`config.mk`:
```
export PLATFORM = asap7
export DESIGN_NAME = pipe_hazard_ctrl_flat
export DESIGN_NICKNAME = d
export VERILOG_FILES = /design/src/rtl/pipe_hazard_ctrl_if.sv /design/src/rtl/pipe_hazard_ctrl.sv /design/src/flat_wrapper.sv
export SDC_FILE = /design/constraint.sdc
export NUM_CORES = 1
export LEC_CHECK = 0
export ABC_CLOCK_PERIOD_IN_PS = 1530
export CORE_ASPECT_RATIO = 0.75
export CORE_UTILIZATION = 55
export CORNER = WC
export CTS_BUF_LIST = BUFx4_ASAP7_75t_R
export CTS_CLUSTER_DIAMETER = 20
export DETAILED_ROUTE_END_ITERATION = 10
export DONT_BUFFER_PORTS = 1
export PLACE_DENSITY = 0.73
export SYNTH_ARGS = -nofsm -noshare
export SYNTH_HDL_FRONTEND = slang
export SYNTH_SLANG_ARGS = --single-unit
```
`constraint.sdc`:
```
# times in ps, capacitances in fF
create_clock -name clk -period 1530 [get_ports clk]
set_clock_uncertainty 15 [all_clocks]
set_input_delay 76.5 -clock clk [delete_from_list [all_inputs] [get_ports clk]]
set_output_delay 76.5 -clock clk [all_outputs]
set_load 0.5 [all_outputs]
```
`src/rtl/pipe_hazard_ctrl_if.sv`:
```
// pipe_hazard_ctrl_if -- sideband bundle between the pipeline and its hazard controller.
//   Inputs to the controller: ID source registers and use flags, EX/MEM/WB
//   destinations and write enables, EX load flag, redirect, rom_ready.
//   Outputs from the controller: rom_ce, pc_stall, if_id_stall, if_id_flush,
//   id_ex_flush, fetch_timeout, stall_cnt[CNT_W-1:0], state[1:0], plus
//   fwd_sel_a/fwd_sel_b when PIPE_HAZARD_CTRL_FWD_EN is defined.
//   slave  : controller side.  master : pipeline / driver side.
interface pipe_hazard_ctrl_if #(
  parameter int unsigned CNT_W = 16
);
  logic [4:0]       id_raddr1;
  logic [4:0]       id_raddr2;
  logic             id_rs1_used;
  logic             id_rs2_used;
  logic [4:0]       ex_waddr;
  logic             ex_reg_wr;
  logic             ex_is_load;
  logic [4:0]       mem_waddr;
  logic             mem_reg_wr;
  logic [4:0]       wb_waddr;
  logic             wb_reg_wr;
  logic             redirect;
  logic             rom_ready;

  logic             rom_ce;
  logic             pc_stall;
  logic             if_id_stall;
  logic             if_id_flush;
  logic             id_ex_flush;
  logic             fetch_timeout;
  logic [CNT_W-1:0] stall_cnt;
  logic [1:0]       state;
`ifdef PIPE_HAZARD_CTRL_FWD_EN
  logic [1:0]       fwd_sel_a;
  logic [1:0]       fwd_sel_b;
`endif

  modport slave (
    input  id_raddr1, id_raddr2, id_rs1_used, id_rs2_used,
    input  ex_waddr, ex_reg_wr, ex_is_load, mem_waddr, mem_reg_wr,
    input  wb_waddr, wb_reg_wr, redirect, rom_ready,
    output rom_ce, pc_stall, if_id_stall, if_id_flush, id_ex_flush,
    output fetch_timeout, stall_cnt, state
`ifdef PIPE_HAZARD_CTRL_FWD_EN
    , output fwd_sel_a, fwd_sel_b
`endif
  );

  modport master (
    output id_raddr1, id_raddr2, id_rs1_used, id_rs2_used,
    output ex_waddr, ex_reg_wr, ex_is_load, mem_waddr, mem_reg_wr,
    output wb_waddr, wb_reg_wr, redirect, rom_ready,
    input  rom_ce, pc_stall, if_id_stall, if_id_flush, id_ex_flush,
    input  fetch_timeout, stall_cnt, state
`ifdef PIPE_HAZARD_CTRL_FWD_EN
    , input fwd_sel_a, fwd_sel_b
`endif
  );
endinterface

```
`src/rtl/pipe_hazard_ctrl.sv`:
```
// pipe_hazard_ctrl -- stall/flush sequencing for the 5-stage MIPS32 pipeline.
//   clk       : system clock
//   rst       : asynchronous, active-low reset
//   bus       : pipe_hazard_ctrl_if.slave (hazard inputs, fetch status, controls)
// Detects RAW hazards between ID sources and EX/MEM/WB destinations, holds the
// front end during instruction-ROM wait states, flushes after redirects and
// counts stalled cycles (saturating).
// Optional macro PIPE_HAZARD_CTRL_FWD_EN: adds forwarding selects and reduces
// the hazard to EX load-use only.
module pipe_hazard_ctrl #(
  parameter int unsigned FLUSH_CYCLES = 1,
  parameter int unsigned MAX_WAIT     = 255,
  parameter int unsigned CNT_W        = 16
) (
  input  logic              clk,
  input  logic              rst,
  pipe_hazard_ctrl_if.slave bus
);

  typedef enum logic [1:0] {
    BOOT  = 2'd0,
    RUN   = 2'd1,
    FWAIT = 2'd2,
    REDIR = 2'd3
  } state_e;

  localparam logic [2:0] FLUSH_INIT = 3'(FLUSH_CYCLES);
  localparam logic [7:0] WAIT_LIMIT = 8'(MAX_WAIT);
  localparam bit         REDIR_EN   = (FLUSH_CYCLES > 0);

  state_e           state_q, state_d;
  logic [7:0]       wait_cnt_q, wait_cnt_d;
  logic [2:0]       flush_cnt_q, flush_cnt_d;
  logic             redir_pend_q, redir_pend_d;
  logic             fetch_timeout_q, fetch_timeout_d;
  logic [CNT_W-1:0] stall_cnt_q, stall_cnt_d;
  logic             wait_tick;

  logic rom_ce, pc_stall, if_id_stall, if_id_flush, id_ex_flush;
  logic hit1, hit2, hazard;

`ifdef PIPE_HAZARD_CTRL_FWD_EN
  // Youngest producer wins; $0 always reads the register file.
  function automatic logic [1:0] fwd_pick(
    input logic [4:0] r,
    input logic ex_wr,  input logic [4:0] ex_a,
    input logic mem_wr, input logic [4:0] mem_a,
    input logic wb_wr,  input logic [4:0] wb_a
  );
    logic [1:0] sel;
    sel = 2'd0;
    if (r != 5'd0) begin
      if (ex_wr && ex_a == r)        sel = 2'd1;
      else if (mem_wr && mem_a == r) sel = 2'd2;
      else if (wb_wr && wb_a == r)   sel = 2'd3;
    end
    return sel;
  endfunction

  assign bus.fwd_sel_a = fwd_pick(bus.id_raddr1, bus.ex_reg_wr, bus.ex_waddr,
                                  bus.mem_reg_wr, bus.mem_waddr, bus.wb_reg_wr, bus.wb_waddr);
  assign bus.fwd_sel_b = fwd_pick(bus.id_raddr2, bus.ex_reg_wr, bus.ex_waddr,
                                  bus.mem_reg_wr, bus.mem_waddr, bus.wb_reg_wr, bus.wb_waddr);

  // Only a load in EX cannot be forwarded in time.
  assign hit1 = bus.id_rs1_used && (bus.id_raddr1 != 5'd0) && bus.ex_is_load &&
                bus.ex_reg_wr && (bus.ex_waddr == bus.id_raddr1);
  assign hit2 = bus.id_rs2_used && (bus.id_raddr2 != 5'd0) && bus.ex_is_load &&
                bus.ex_reg_wr && (bus.ex_waddr == bus.id_raddr2);
`else
  logic unused_is_load;
  assign unused_is_load = bus.ex_is_load;

  assign hit1 = bus.id_rs1_used && (bus.id_raddr1 != 5'd0) &&
                ((bus.ex_reg_wr  && bus.ex_waddr  == bus.id_raddr1) ||
                 (bus.mem_reg_wr && bus.mem_waddr == bus.id_raddr1) ||
                 (bus.wb_reg_wr  && bus.wb_waddr  == bus.id_raddr1));
  assign hit2 = bus.id_rs2_used && (bus.id_raddr2 != 5'd0) &&
                ((bus.ex_reg_wr  && bus.ex_waddr  == bus.id_raddr2) ||
                 (bus.mem_reg_wr && bus.mem_waddr == bus.id_raddr2) ||
                 (bus.wb_reg_wr  && bus.wb_waddr  == bus.id_raddr2));
`endif
  assign hazard = hit1 | hit2;

  always_comb begin
    state_d      = state_q;
    wait_cnt_d   = wait_cnt_q;
    flush_cnt_d  = flush_cnt_q;
    redir_pend_d = redir_pend_q;
    wait_tick    = 1'b0;
    rom_ce       = 1'b1;
    pc_stall     = 1'b0;
    if_id_stall  = 1'b0;
    if_id_flush  = 1'b0;
    id_ex_flush  = 1'b0;

    case (state_q)
      BOOT: begin
        rom_ce   = 1'b0;
        pc_stall = 1'b1;
        state_d  = RUN;
      end
      RUN: begin
        if (bus.redirect) begin
          if_id_flush = 1'b1;
          id_ex_flush = 1'b1;
          if (REDIR_EN) begin
            state_d     = REDIR;
            flush_cnt_d = FLUSH_INIT;
          end
        end else if (!bus.rom_ready) begin
          pc_stall    = 1'b1;
          if_id_flush = 1'b1;
          state_d     = FWAIT;
          wait_cnt_d  = 8'd1;
          wait_tick   = 1'b1;
        end else if (hazard) begin
          pc_stall    = 1'b1;
          if_id_stall = 1'b1;
          id_ex_flush = 1'b1;
        end
      end
      FWAIT: begin
        // The cycle rom_ready returns lets the fetch through; ID still holds
        // the NOP inserted during the wait, so no hazard check is needed.
        if (bus.rom_ready) begin
          state_d      = RUN;
          redir_pend_d = 1'b0;
          if (bus.redirect || redir_pend_q) begin
            if_id_flush = 1'b1;
            id_ex_flush = 1'b1;
            if (REDIR_EN) begin
              state_d     = REDIR;
              flush_cnt_d = FLUSH_INIT;
            end
          end
        end else begin
          pc_stall     = 1'b1;
          if_id_flush  = 1'b1;
          redir_pend_d = redir_pend_q | bus.redirect;
          wait_cnt_d   = (wait_cnt_q == 8'hFF) ? 8'hFF : wait_cnt_q + 8'd1;
          wait_tick    = 1'b1;
        end
      end
      REDIR: begin
        if_id_flush = 1'b1;
        if (bus.redirect) begin
          id_ex_flush = 1'b1;
          flush_cnt_d = FLUSH_INIT;
        end else if (flush_cnt_q <= 3'd1) begin
          state_d = RUN;
        end else begin
          flush_cnt_d = flush_cnt_q - 3'd1;
        end
      end
      default: state_d = BOOT;
    endcase

    fetch_timeout_d = fetch_timeout_q | (wait_tick && (wait_cnt_d == WAIT_LIMIT));

    // Controls read as idle while reset is held, independent of the clock.
    if (!rst) begin
      rom_ce      = 1'b0;
      pc_stall    = 1'b0;
      if_id_stall = 1'b0;
      if_id_flush = 1'b0;
      id_ex_flush = 1'b0;
    end

    stall_cnt_d = (pc_stall && (stall_cnt_q != '1)) ? stall_cnt_q + CNT_W'(1) : stall_cnt_q;
  end

  always_ff @(posedge clk or negedge rst) begin
    if (!rst) begin
      state_q         <= BOOT;
      wait_cnt_q      <= '0;
      flush_cnt_q     <= '0;
      redir_pend_q    <= 1'b0;
      fetch_timeout_q <= 1'b0;
      stall_cnt_q     <= '0;
    end else begin
      state_q         <= state_d;
      wait_cnt_q      <= wait_cnt_d;
      flush_cnt_q     <= flush_cnt_d;
      redir_pend_q    <= redir_pend_d;
      fetch_timeout_q <= fetch_timeout_d;
      stall_cnt_q     <= stall_cnt_d;
    end
  end

  assign bus.rom_ce        = rom_ce;
  assign bus.pc_stall      = pc_stall;
  assign bus.if_id_stall   = if_id_stall;
  assign bus.if_id_flush   = if_id_flush;
  assign bus.id_ex_flush   = id_ex_flush;
  assign bus.fetch_timeout = fetch_timeout_q;
  assign bus.stall_cnt     = stall_cnt_q;
  assign bus.state         = state_q;

endmodule

```
`src/flat_wrapper.sv`:
```
// flat-port wrapper written by rule: the top's interface ports become plain ports
module pipe_hazard_ctrl_flat 
#(
  parameter int unsigned FLUSH_CYCLES = 1,
  parameter int unsigned MAX_WAIT     = 255,
  parameter int unsigned CNT_W        = 16
)
  (clk, rst, bus_id_raddr1, bus_id_raddr2, bus_id_rs1_used, bus_id_rs2_used, bus_ex_waddr, bus_ex_reg_wr, bus_ex_is_load, bus_mem_waddr, bus_mem_reg_wr, bus_wb_waddr, bus_wb_reg_wr, bus_redirect, bus_rom_ready, bus_rom_ce, bus_pc_stall, bus_if_id_stall, bus_if_id_flush, bus_id_ex_flush, bus_fetch_timeout, bus_stall_cnt, bus_state);
  pipe_hazard_ctrl_if #(.CNT_W(CNT_W)) bus_i ();
  input  logic clk;
  input  logic rst;
  input wire logic [$bits(bus_i.id_raddr1)-1:0] bus_id_raddr1;
  input wire logic [$bits(bus_i.id_raddr2)-1:0] bus_id_raddr2;
  input wire logic [$bits(bus_i.id_rs1_used)-1:0] bus_id_rs1_used;
  input wire logic [$bits(bus_i.id_rs2_used)-1:0] bus_id_rs2_used;
  input wire logic [$bits(bus_i.ex_waddr)-1:0] bus_ex_waddr;
  input wire logic [$bits(bus_i.ex_reg_wr)-1:0] bus_ex_reg_wr;
  input wire logic [$bits(bus_i.ex_is_load)-1:0] bus_ex_is_load;
  input wire logic [$bits(bus_i.mem_waddr)-1:0] bus_mem_waddr;
  input wire logic [$bits(bus_i.mem_reg_wr)-1:0] bus_mem_reg_wr;
  input wire logic [$bits(bus_i.wb_waddr)-1:0] bus_wb_waddr;
  input wire logic [$bits(bus_i.wb_reg_wr)-1:0] bus_wb_reg_wr;
  input wire logic [$bits(bus_i.redirect)-1:0] bus_redirect;
  input wire logic [$bits(bus_i.rom_ready)-1:0] bus_rom_ready;
  output wire logic [$bits(bus_i.rom_ce)-1:0] bus_rom_ce;
  output wire logic [$bits(bus_i.pc_stall)-1:0] bus_pc_stall;
  output wire logic [$bits(bus_i.if_id_stall)-1:0] bus_if_id_stall;
  output wire logic [$bits(bus_i.if_id_flush)-1:0] bus_if_id_flush;
  output wire logic [$bits(bus_i.id_ex_flush)-1:0] bus_id_ex_flush;
  output wire logic [$bits(bus_i.fetch_timeout)-1:0] bus_fetch_timeout;
  output wire logic [$bits(bus_i.stall_cnt)-1:0] bus_stall_cnt;
  output wire logic [$bits(bus_i.state)-1:0] bus_state;
  assign bus_i.id_raddr1 = bus_id_raddr1;
  assign bus_i.id_raddr2 = bus_id_raddr2;
  assign bus_i.id_rs1_used = bus_id_rs1_used;
  assign bus_i.id_rs2_used = bus_id_rs2_used;
  assign bus_i.ex_waddr = bus_ex_waddr;
  assign bus_i.ex_reg_wr = bus_ex_reg_wr;
  assign bus_i.ex_is_load = bus_ex_is_load;
  assign bus_i.mem_waddr = bus_mem_waddr;
  assign bus_i.mem_reg_wr = bus_mem_reg_wr;
  assign bus_i.wb_waddr = bus_wb_waddr;
  assign bus_i.wb_reg_wr = bus_wb_reg_wr;
  assign bus_i.redirect = bus_redirect;
  assign bus_i.rom_ready = bus_rom_ready;
  assign bus_rom_ce = bus_i.rom_ce;
  assign bus_pc_stall = bus_i.pc_stall;
  assign bus_if_id_stall = bus_i.if_id_stall;
  assign bus_if_id_flush = bus_i.if_id_flush;
  assign bus_id_ex_flush = bus_i.id_ex_flush;
  assign bus_fetch_timeout = bus_i.fetch_timeout;
  assign bus_stall_cnt = bus_i.stall_cnt;
  assign bus_state = bus_i.state;
  pipe_hazard_ctrl #(.FLUSH_CYCLES(FLUSH_CYCLES), .MAX_WAIT(MAX_WAIT), .CNT_W(CNT_W)) u_core (.clk(clk), .rst(rst), .bus(bus_i));
endmodule
```
* After elaboration in Yosys (flattened, before gate mapping)
Cells that the tools add are included.
** Operators by class
- Add/sub/neg operators :: 3
- $mul :: 0
- Divide/modulo/power cells :: 0
- $lt $le $gt $ge :: 1
- Eq/ne operators :: 19
- Shift-type cells :: 0
- Mux-type cells :: 43
- Bitwise logic cells :: 3
- Reduce and logical (&&, ||, !) cells :: 23
** Operator list (count)
- $mux 8 :: 4
- $eq 5x5->1 :: 6
- $mux 1 :: 21
- $add 16x1->16 const B :: 1
- $eq 8x8->1 const B :: 2
- $ne 16x16->1 const B :: 1
- $pmux 8 s2 :: 1
- $mux 3 :: 5
- $logic_and 1x1->1 :: 12
- $mux 2 :: 6
- $reduce_bool 5->1 :: 2
- $pmux 1 s3 :: 3
- $pmux 3 s3 :: 1
- $add 8x1->8 const B :: 1
- $pmux 2 s4 :: 1
- $ne 2x2->1 const B :: 3
- $ne 3x3->1 const B :: 2
- $logic_or 1x1->1 :: 5
- $reduce_and 5->1 :: 1
- $eq 2x2->1 const B :: 2
- $ne 2x1->1 const B :: 2
- $reduce_and 4->1 :: 1
- $le 3x1->1 const B :: 1
- $or 1x1->1 :: 3
- other kinds (5) :: 5
** Storage, ports and cells
- Register bits :: 31
- Bits in latches :: 0
- Bits in writable memories :: 0
- Bits in read-only memories :: 0
- Input port bits :: 35
- Output and inout bits :: 24
- Logic and storage cells :: 98
- Memories kept :: 0

* Longest topological paths before layout
Gate-level depths: netlist of run 1.
- Depth after elaboration :: 12
- Mapped depth :: 8
- Gate-level depth less buffers :: 7

* Worst setup path before layout of run 1
Ideal clock, no wire load.
- Kind :: register to register
- Start :: reg u_core.stall_cnt_q[1] (netlist: u_core.bus.stall_cnt[1])
- End :: reg u_core.stall_cnt_q[13] (netlist: u_core.bus.stall_cnt[13])
- Setup time :: 34.3 ps
- Data arrival time :: 489.9 ps
- Required time :: 1480.7 ps
- Slack :: 990.8 ps
- Stages on the path, launching flop included :: 9
- Buffers on the path :: 2
- Period minus slack after synthesis :: 539.2 ps
- Cell sequence :: DFFASRHQNx1 -> OR5x1 -> BUFx3 -> OR5x1 -> BUFx6f -> OR3x1 -> NAND2x1 -> OA31x2 -> OA21x2
** On the way
- Cells in the longest elaborated chain, start to end :: 2
- Elaborated cells between the ends (all ways) :: 3
- Classes of those cells :: add/sub (1); eq/ne (1); reduce/logical (1)
** Ends and longest elaborated chain
- from (decl) :: RTL line pipe_hazard_ctrl.sv:36 : logic [CNT_W-1:0] stall_cnt_q, stall_cnt_d;
- from (signal assigned) :: RTL line pipe_hazard_ctrl.sv:187 : stall_cnt_q <= stall_cnt_d;
- parallel branches: the longest is 2 deep, another holds $add 16x1->16
Parallel ways; which one is timed is not known.
A chain may end at the register's enable or synchronous reset.

* Worst setup path in the final report of run 1
- Start :: reg u_core.state_q[0] (netlist: u_core.bus.state[0])
- End :: out bus_pc_stall
** On the way
- Cells in the longest elaborated chain, start to end :: 3
- Elaborated cells between the ends (all ways) :: 5
- Classes of those cells :: eq/ne (2); mux (2); reduce/logical (1)
** Ends and longest elaborated chain
- from (decl) :: RTL line pipe_hazard_ctrl.sv:31 : state_e state_q, state_d;
- from (signal assigned) :: RTL line pipe_hazard_ctrl.sv:182 : state_q <= state_d;
- $eq 2x2->1, or another cell as far along :: RTL line pipe_hazard_ctrl.sv:97 : case (state_q)
- $pmux 1 s3 (*) :: RTL line pipe_hazard_ctrl.sv:97
- $mux 1 (*) :: RTL line pipe_hazard_ctrl.sv:162 : if (!rst) begin
- to (decl) :: RTL line flat_wrapper.sv:26 : output wire logic [$bits(bus_i.pc_stall)-1:0] bus_pc_stall;
Every way passes the cells marked *; elsewhere a longest branch is shown, timed or not.

==> reports/qor.yml, run 1 <==
run_status: "completed"
dp_hpwl_um: 642
grt_pass1_vias: 2936
critPathCaptureType: "primary output"
dpl_cell_area_um2: 45.1
gp_congestion: 0.543
netlist_top_cells_area: "DFFASRHQNx1, OA31x2, XNOR2x2"
power_density_nw_per_um2: 1300
grt_overflow: 0
netlist-cell-type-count: 37
die_h_um: 9.70
grt_max_degree: 32
drive_gt1_frac: 0.322
yosysTopAreaCellShare: 0.270
synth_seq_area_share: 0.270
firstDrtPassIters: 4
fillers: 435
holdWs_ps: 9.86
cts.sinks: 31
clk_latency_ps: 79
viasPerCell: 7.71
setup_tns_ps: 0
cts_tree: "built"
numCtsBuffers: 5
core_um2: 77.2
fin_ws_ps: 771
layout.nets: 394
crit_fanout: 15
synth_ff_type: "DFFASRHQNx1"
drtIter0Drc: 57
cp.required_ps: 1439
place_ws_ps: 869
num_antenna_cells: 0
synthToLayoutAreaGrowth_pct: 5.84
syn_inst: 335
drv_slew: 0
wl_per_cell_um: 2.07
io_pins: 59
antenna_left: 0
rows: 28
finalSetupViolCount: 0
clock.fmax_mhz: 1320
irDropWorstVdd_v: 0.000512
regArea_um2: 11.8
clockRootBuffer: "BUFx4"
p_leak_uw: 0.456
finalInstanceArea_um2: 46.0
stdcell_count: 416
hp-class: "input pin to flip-flop"
fp.dieW_um: 12.3
synth_top_area_cell: "DFFASRHQNx1"
synth.avg_cell_area_um2: 0.130
wl_um: 861
multi_input_area_um2: 28.3
worstPathArrival_ps: 667
ys_ff_latch: 31
rrSetupSlack_ps: 860
drc: 0
worstMarginPinSlew_ps: 248
drv_cap: 0
vias: 3206
clk_path_buf_depth: 2
place_inst: 405
track_usage: 0.0887
h-tree-depth: 2
grt_pass1_wl_um: 1390
fin_crit_sh: 0.496
fin_crit_ps: 759
die_area_um2: 119
startpoint_type: "flip-flop"
clk_pin_slew_ps: 31
start_util: 0.563
max_slew_margin: 0.224
grt_setup_unrepaired: "no"
syn-cell-area_um2: 43.4
io_buffers: 0
crit_type: "flip-flop to primary output"
final-hold-violation-count: 0
yosysWarningCount: 1
synthArstFlopShare: 1.00
-- report_power, final --
| part | internal, uW | total (uW) | switching [uW] |
|---|---|---|---|
| Sequential | 16.4 | 21.6 | 5.11 |
| Combinational | 13.6 | 26.0 | 12.0 |
| Clock | 5.09 | 11.9 | 6.84 |
| Total | 35.1 | 59.6 | 24.0 |
-- layout make-up --
cell class,count,share of cell area
clock buffer,5,0.0111
clock inverter,3,0.00412
inverter,44,0.0419
multi-input combinational,242,0.616
sequential,31,0.256
tap,56,0.0355
tie,31,0.0295
timing repair buffer,4,0.00634
-- cells in the final DEF, fill, tap and decap left out, types with 7 or more instances in the layout --
cell type    netlist  routed
INVx1             44      44
NAND2x1           31      31
AOI22x1            7       7
AND2x2            13      13
NOR2x1             7       7
AO21x1            11      11
OR3x1             24      24
XNOR2x2           17      17
OA31x2            18      18
OR2x2             14      14
AND3x1             8       8
TIEHIx1            1      31
DFFASRHQNx1       31      31
OR4x1             11      11
OA21x2            26      26
OAI21x1           13      13
-- metrics by stage --
| step | total power (uW) | util |
|---|---|---|
| 6_report | 59.6 | 0.596 |
| 5_1_grt | 62.1 | 0.596 |
| 4_1_cts | 59.7 | 0.596 |
| 3_5_place_dp | 47.3 | 0.584 |
| 3_3_place_gp | 46.9 | 0.584 |
| 2_1_floorplan | 45.5 | - |
-- cell families after synthesis --
family          count (synthesis)  synth area share
compound gates                 97             0.305
other cells                     1           0.00101
simple gates                  123             0.265
flops                          31             0.270
buf+inv                        61            0.0765
xor+xnor                       22            0.0812
-- state kept, by name, summed over array words and instances (netlist names) --
| register | cells |
|---|---|
| u_core.bus.stall_cnt | 16 |
| u_core.bus.state | 2 |
| u_core.wait_cnt_q | 8 |
| u_core.bus.fetch_timeout | 1 |
| u_core.redir_pend_q | 1 |
| u_core.flush_cnt_q | 3 |
-- worst paths after layout --
| check | start | to | cells past startpoint |
|---|---|---|---|
| min in group asynchronous | rst | u_core.bus.stall_cnt[14] | 1 |
| min | bus_rom_ready | u_core.bus.state[0] | 2 |
| min reg2reg | u_core.bus.stall_cnt[15] | u_core.bus.stall_cnt[15] | 1 |
| max in group asynchronous | rst | u_core.bus.state[0] | 1 |
| max reg2reg | u_core.bus.state[0] | u_core.bus.stall_cnt[4] | 7 |
| max | u_core.bus.state[0] | bus_pc_stall | 6 |
-- worst max-delay path, stage by stage, from the launching register on --
cell and delay, ps:
DFFASRHQNx1 159, INVx1 104, AND5x1 70, NAND2x1 29, AO31x2 48, AND3x1 110, INVx1 64
-- cells in the mapped netlist, types with 5 or more instances --
master,n
INVx1,44
AND3x1,8
AND2x2,13
OR3x1,24
XOR2x2,5
OA21x2,26
AO21x1,11
AND4x1,5
NOR2x1,7
OR4x1,11
NAND2x1,31
DFFASRHQNx1,31
OR2x2,14
XNOR2x2,17
OA31x2,18
BUFx2,14
OAI21x1,13
AOI22x1,7
-- layer usage --
layer	vias to the layer above	global-route usage	routed length [um]
M4	33	0.0397	125
M3	229	0.164	397
M7	-	0	0
M2	1744	0.207	309
M6	0	0	0
M5	0	0.0252	29
M1	1200	-	-
-- timing repair --
| action | 4_1_cts | 5_1_grt |
|---|---|---|
| setup endpoints to repair | 0 | 0 |
| endpoints found under the hold margin | 33 | 0 |
| setup buffers | 0 | 0 |
| hold buffers | 3 | 0 |
| resized for setup | 0 | 0 |
(Power assumes the default switching activity.)
==> inputs of run 2 (changes only) <==
--- a/config.mk
+++ b/config.mk
@@ -5,7 +5,7 @@
 export SDC_FILE = /design/constraint.sdc
 export NUM_CORES = 1
 export LEC_CHECK = 0
-export ABC_CLOCK_PERIOD_IN_PS = 1530
+export ABC_CLOCK_PERIOD_IN_PS = 730
 export CORE_ASPECT_RATIO = 0.75
 export CORE_UTILIZATION = 55
 export CORNER = WC
==> constraint.sdc (replaced) <==
# times in ps, capacitances in fF
create_clock -name clk -period 730 [get_ports clk]
set_clock_uncertainty 15 [all_clocks]
set_input_delay 36.5 -clock clk [delete_from_list [all_inputs] [get_ports clk]]
set_output_delay 36.5 -clock clk [all_outputs]
set_load 0.5 [all_outputs]
==> run 2 against run 1 <==
Effect of this change:
- largest power group unchanged
- critical path depth is the same
- highest routed layer unchanged
- cell count up 1.2%
- register-to-register slack lost 760 ps
- count of clock-buffer cells in the layout is the same
==> reports/qor.yml, run 2 (same netlist as run 1, synthesis figures left out) <==
p_int_uw: 74.5  # +110%
stdcell_count: 421  # +1.2%
worstPathArrival_ps: 690  # +23 ps
wl_per_cell_um: 2.02  # -2.3%
fin_crit_ps: 630
start_util: 0.563  # unchanged
dpl_cell_area_um2: 45.2  # +0.32%
power_density_nw_per_um2: 2720  # +110%
setup_tns_ps: 0  # unchanged
dr_wl_m3_um: 395  # -0.50%
antenna_left: 0  # unchanged
irDropWorstVdd_v: 0.00116  # +130%
rows: 28  # unchanged
combPwrFrac: 0.480  # +0.043
finalInstanceArea_um2: 46.3  # +0.79%
crit_type: "flip-flop to flip-flop"
final_common_cell: "INVx1"
cts_resized: 0  # unchanged
grt_pass1_vias: 2891  # -1.5%
layout.nets: 399  # +1.3%
max_slew_margin: 0.313  # +0.0892
drtIter0Drc: 56  # -1.8%
h-tree-depth: 2  # unchanged
clock.fmax_mhz: 1590
fp.dieW_um: 12.3  # unchanged
fin_crit_sh: 0.863
cts_tree: "built"
viasPerCell: 7.55  # -2.1%
clk_pin_slew_ps: 31  # about the same
startpoint_type: "flip-flop"
clk_path_buf_depth: 2  # unchanged
holdWs_ps: 2.20  # -7.66 ps
seqPwrFrac: 0.323  # -0.040
final-hold-violation-count: 0  # unchanged
synthToLayoutAreaGrowth_pct: 6.68
crit_fanout: 18  # +3
clk_latency_ps: 79  # about the same
io_pins: 59  # unchanged
firstDrtPassIters: 4  # unchanged
largest_reg_flops: 16  # unchanged
grt_pass1_wl_um: 1350  # -2.2%
drv_slew: 0  # unchanged
switching_power_uw: 51.0  # +110%
cp.required_ps: 790  # -648 ps
wl_um: 851  # -1.2%
io_buffers: 0  # unchanged
critPathCaptureType: "flip-flop"
worstMarginPinSlew_ps: 220  # -28.6 ps
grt_setup_unrepaired: "no"
dr_wl_m4_um: 111  # -11%
final_cell_mix: "INVx1, NAND2x1, DFFASRHQNx1, TIEHIx1, OA21x2"
drv_cap: 0  # unchanged
p_leak_uw: 0.462  # +1.3%
wl_m2_um: 316  # +2.3%
grt_overflow: 0  # unchanged
gp_congestion: 0.541  # -0.46%
die_h_um: 9.70  # unchanged
switching_share: 0.405  # +0.00205
clockRootBuffer: "BUFx4"
run_status: "completed"
drc: 0  # unchanged
hp-class: "input pin to flip-flop"
vias: 3178  # -0.87%
finalSetupViolCount: 0  # unchanged
die_area_um2: 119  # unchanged
rrSetupSlack_ps: 100  # -760 ps
place_inst: 407  # +0.49%
grt_max_degree: 32  # unchanged
core_um2: 77.2  # unchanged
numCtsBuffers: 5  # unchanged
dp_hpwl_um: 642  # about the same
num_antenna_cells: 0  # unchanged
p_clk_frac: 0.198  # -0.003
drive_gt1_frac: 0.332  # +0.00928
cts.sinks: 31  # unchanged
track_usage: 0.0863  # -0.00242
==> run 2: changes by cell type in the layout (fill, tap and decap cells not counted), sizes merged <==
| cell | change |
|---|---|
| BUF | +5 |
==> run 2: final cells by class <==
| cell class | count | area (um2) |
|---|---|---|
| tie | 31 | 1.36 |
| inverter | 44 | 1.92 |
| fill | 425 | 30.8 |
| tap | 56 | 1.63 |
| timing repair buffer | 9 | 0.656 |
| clock buffer | 5 | 0.510 |
| sequential | 31 | 11.8 |
| clock inverter | 3 | 0.190 |
| multi-input combinational | 242 | 28.3 |
==> run 2: critical path, cell delays in order (launching register included) <==
cell and delay (ps):
DFFASRHQNx1 129, OR5x1 112, OR5x1 127, NOR3x2 86, NOR2x1 52, OA21x2 39, OA33x2 56
==> run 2: power by group through the flow <==
stage / clock network, uW / registers (uW) / logic (uW)
6_report: 24.9 / 40.6 / 60.4
5_1_grt: 26.5 / 41.1 / 63.0
4_1_cts: 25.3 / 40.5 / 60.2
3_5_place_dp: 0 / 41.3 / 57.9
3_3_place_gp: 0 / 41.1 / 57.4
2_1_floorplan: 0 / 40.9 / 53.9
==> run 2: layer usage <==
| metal | up-vias | part of all wire | GRT usage |
|---|---|---|---|
| M5 | 0 | 0.032 | 0.0228 |
| M1 | 1210 | - | - |
| M7 | - | 0 | 0 |
| M2 | 1715 | 0.37 | 0.200 |
| M6 | 0 | 0 | 0 |
| M3 | 225 | 0.46 | 0.162 |
| M4 | 28 | 0.13 | 0.0376 |
==> run 2: path summary, 6_finish.rpt <==
| check | cells past startpoint | from | to |
|---|---|---|---|
| worst min register to register | 1 | u_core.flush_cnt_q[2] | u_core.flush_cnt_q[2] |
| worst max register to register | 6 | u_core.bus.stall_cnt[0] | u_core.bus.stall_cnt[5] |
| min in group asynchronous | 2 | rst | u_core.bus.stall_cnt[12] |
| max in group asynchronous | 2 | rst | u_core.wait_cnt_q[5] |
| worst min-delay path | 3 | bus_redirect | u_core.flush_cnt_q[2] |
| worst max-delay path | 6 | u_core.bus.stall_cnt[0] | u_core.bus.stall_cnt[5] |
==> run 2: timing repair <==
item                      CTS  global route
setup buffers               0             0
hold buffers                6             0
hold endpoints to repair   40             0
==> run 2: per-stage QoR <==
step / utilization / total power (uW) / setup slack (ps)
after detailed placement: 0.586 / 99.2 / 114
after CTS: 0.601 / 126 / 113
after global routing: 0.601 / 131 / 86.3
after floorplan: - / 94.8 / 191
after global placement: 0.586 / 98.5 / 119
final: 0.601 / 126 / 100
==> inputs of run 3 (changes only) <==
--- a/config.mk
+++ b/config.mk
@@ -5,7 +5,7 @@
 export SDC_FILE = /design/constraint.sdc
 export NUM_CORES = 1
 export LEC_CHECK = 0
-export ABC_CLOCK_PERIOD_IN_PS = 730
+export ABC_CLOCK_PERIOD_IN_PS = 795
 export CORE_ASPECT_RATIO = 0.75
 export CORE_UTILIZATION = 55
 export CORNER = WC
==> constraint.sdc (replaced) <==
# times in ps, capacitances in fF
create_clock -name clk -period 795 [get_ports clk]
set_clock_uncertainty 15 [all_clocks]
set_input_delay 39.75 -clock clk [delete_from_list [all_inputs] [get_ports clk]]
set_output_delay 39.75 -clock clk [all_outputs]
set_load 0.5 [all_outputs]
==> run 3 against run 2 <==
Effect of this change:
- utilization up 0.19 points
- die area unchanged
- combinational power down 8.1%
- total power down 6.4%
- cell count up 0.24%
- sequential share of layout area down 0.080 points
- wire length up 1.8%
- count of clock-buffer cells in the layout up 2
- first-iteration DRC count up 50%
- flip-flop and latch count unchanged
- critical path depth unchanged
- clock power about the same
- critical path type unchanged
- largest power group unchanged
==> reports/qor.yml, run 3 (same netlist as run 1, synthesis figures left out) <==
worstMarginPinSlew_ps: 206  # -14.2 ps
crit_family: "simple AND/OR/NAND/NOR gates"
hp-class: "input pin to flip-flop"
p_leak_uw: 0.464  # +0.61%
crit_chain: "OR5x1 -> OR5x1 -> NOR3x2 -> NOR2x1 -> OA21x2 -> OA33x2"
drive_gt1_frac: 0.333  # +0.00183
die_area_um2: 119  # unchanged
use_m2: 0.199  # -0.00167
gp_congestion: 0.544  # +0.59%
dp_hpwl_um: 655  # +2.0%
m3_usage: 0.173  # +0.0114
drc: 0  # unchanged
io_pins: 59  # unchanged
drv_cap: 0  # unchanged
critPathCaptureType: "flip-flop"
fin_crit_sh: 0.787  # -0.0763
io_buffers: 0  # unchanged
wl_per_cell_um: 2.05  # +1.5%
fin_crit_ps: 625  # -4.56 ps
grt_setup_unrepaired: "no"
wl_um: 866  # +1.8%
clk_pin_slew_ps: 30  # about the same
antenna_left: 0  # unchanged
clk_path_buf_depth: 2  # unchanged
clk_latency_ps: 78  # about the same
layout.nets: 400  # +0.25%
critical-path-max-stage-delay_ps: 128  # -2 ps
drtIter0Drc: 84  # +50%
grt_max_degree: 32  # unchanged
rrSetupSlack_ps: 170  # +70 ps
h-tree-depth: 2  # unchanged
grt.busiest_layer: "M2"
rows: 28  # unchanged
stdcell_count: 422  # +0.24%
track_usage: 0.0878  # +0.00155
cp.required_ps: 851  # +61 ps
fp.dieW_um: 12.3  # unchanged
cts_tree: "built"
crit_buf_inv: 0  # unchanged
power_density_nw_per_um2: 2540  # -6.7%
clock.fmax_mhz: 1600  # +0.73%
place_inst: 408  # +0.25%
grt_pass1_vias: 2958  # +2.3%
critical_path.slowest_cell: "OR5x1"
grt_pass1_wl_um: 1390  # +2.4%
synthToLayoutAreaGrowth_pct: 7.01
worst-r2r-cell-count: 6  # unchanged
firstDrtPassIters: 3  # -1
final_common_cell: "INVx1"
hold_depth: 3  # unchanged
start_util: 0.563  # unchanged
crit_top_cell: "OR5x1"
hold_path_end: "u_core.flush_cnt_q[2]"
run_status: "completed"
num_antenna_cells: 0  # unchanged
largest_reg_flops: 16  # unchanged
clockRootBuffer: "BUFx4"
drv_slew: 0  # unchanged
startpoint_type: "flip-flop"
worstPathArrival_ps: 682  # -9 ps
crit_type: "flip-flop to flip-flop"
cts.sinks: 31  # unchanged
viasPerCell: 7.52  # -0.39%
final_cell_mix: "INVx1, NAND2x1, DFFASRHQNx1, TIEHIx1, OA21x2"
crit_fanout: 18  # unchanged
numCtsBuffers: 5  # unchanged
m4_usage: 0.0366  # -0.00101
final-hold-violation-count: 0  # unchanged
core_um2: 77.2  # unchanged
reg2reg_from: "u_core.bus.stall_cnt[1]"
irDropWorstVdd_v: 0.000856  # -26%
max_slew_margin: 0.357  # +0.0444
setup_tns_ps: 0  # unchanged
finalSetupViolCount: 0  # unchanged
post_cts.repair.setup_buffers: 0  # unchanged
min_from: "bus_redirect"
r2r_end: "u_core.bus.stall_cnt[5]"
grt_overflow: 0  # unchanged
vias: 3173  # -0.16%
die_h_um: 9.70  # unchanged
[run 3: cell types whose count changed in the layout (fill, tap and decap cells not counted)]
cell	before	now
BUFx4	5	7
BUFx2	9	10
INVx3	1	0
INVx2	2	1
[run 3: power by group]
part,leakage [uW],switching [uW],internal [uW]
clock network,0.0123,12.6,12.6
logic,0.387,27.9,27.2
registers,0.0656,5.50,31.6
[run 3: layout make-up]
| cell class | instances | area, um2 |
|---|---|---|
| clock buffers | 7 | 0.714 |
| clock inverters | 1 | 0.0583 |
| fillers | 425 | 30.7 |
| inverters | 44 | 1.92 |
| multi-input cells | 242 | 28.3 |
| flip-flops and latches | 31 | 11.8 |
| well taps | 56 | 1.63 |
| tie cells | 31 | 1.36 |
| repair buffers | 10 | 0.729 |
[run 3: stage by stage]
step / utilization / instance area [um2] / power (uW) / worst slack, ps / hold WS, ps
after floorplan: - / 44.8 / 87.1 / 256 / -3.50
after global placement: 0.587 / 45.3 / 90.6 / 183 / -2.50
after detailed placement: 0.587 / 45.3 / 91.3 / 177 / -2.53
after CTS: 0.603 / 46.5 / 118 / 175 / 6.61
after global routing: 0.603 / 46.5 / 122 / 155 / 7.42
final: 0.603 / 46.5 / 118 / 170 / 6.21
[run 3: layer usage]
| metal | part of all wire | wire length, um | vias to the layer above |
|---|---|---|---|
| M7 | 0 | 0 | - |
| M6 | 0 | 0 | 0 |
| M5 | 0.030 | 26 | 0 |
| M4 | 0.13 | 112 | 29 |
| M3 | 0.48 | 412 | 199 |
| M2 | 0.36 | 314 | 1733 |
| M1 | - | - | 1212 |
[run 3: worst max path at each step]
stage	startpoint	end	cells past startpoint
after floorplan	u_core.bus.stall_cnt[1]	u_core.bus.stall_cnt[13]	8
after global placement	u_core.bus.stall_cnt[0]	u_core.bus.stall_cnt[5]	6
after detailed placement	u_core.bus.stall_cnt[0]	u_core.bus.stall_cnt[5]	6
after CTS	u_core.bus.stall_cnt[1]	u_core.bus.stall_cnt[5]	6
after global routing	u_core.bus.stall_cnt[1]	u_core.bus.stall_cnt[5]	6
final	u_core.bus.stall_cnt[1]	u_core.bus.stall_cnt[5]	6
[run 3: worst reg2reg max path, stage by stage (launching register included)]
cell,delay (ps)
DFFASRHQNx1,124
OR5x1,113
OR5x1,128
NOR3x2,88
NOR2x1,56
OA21x2,38
OA33x2,57
[run 3: repair_timing]
item / 4_1_cts / 5_1_grt
hold buffers: 6 / 0
hold endpoints to repair: 40 / 0
resized for setup: 0 / 0
endpoints found under the setup margin: 0 / 0
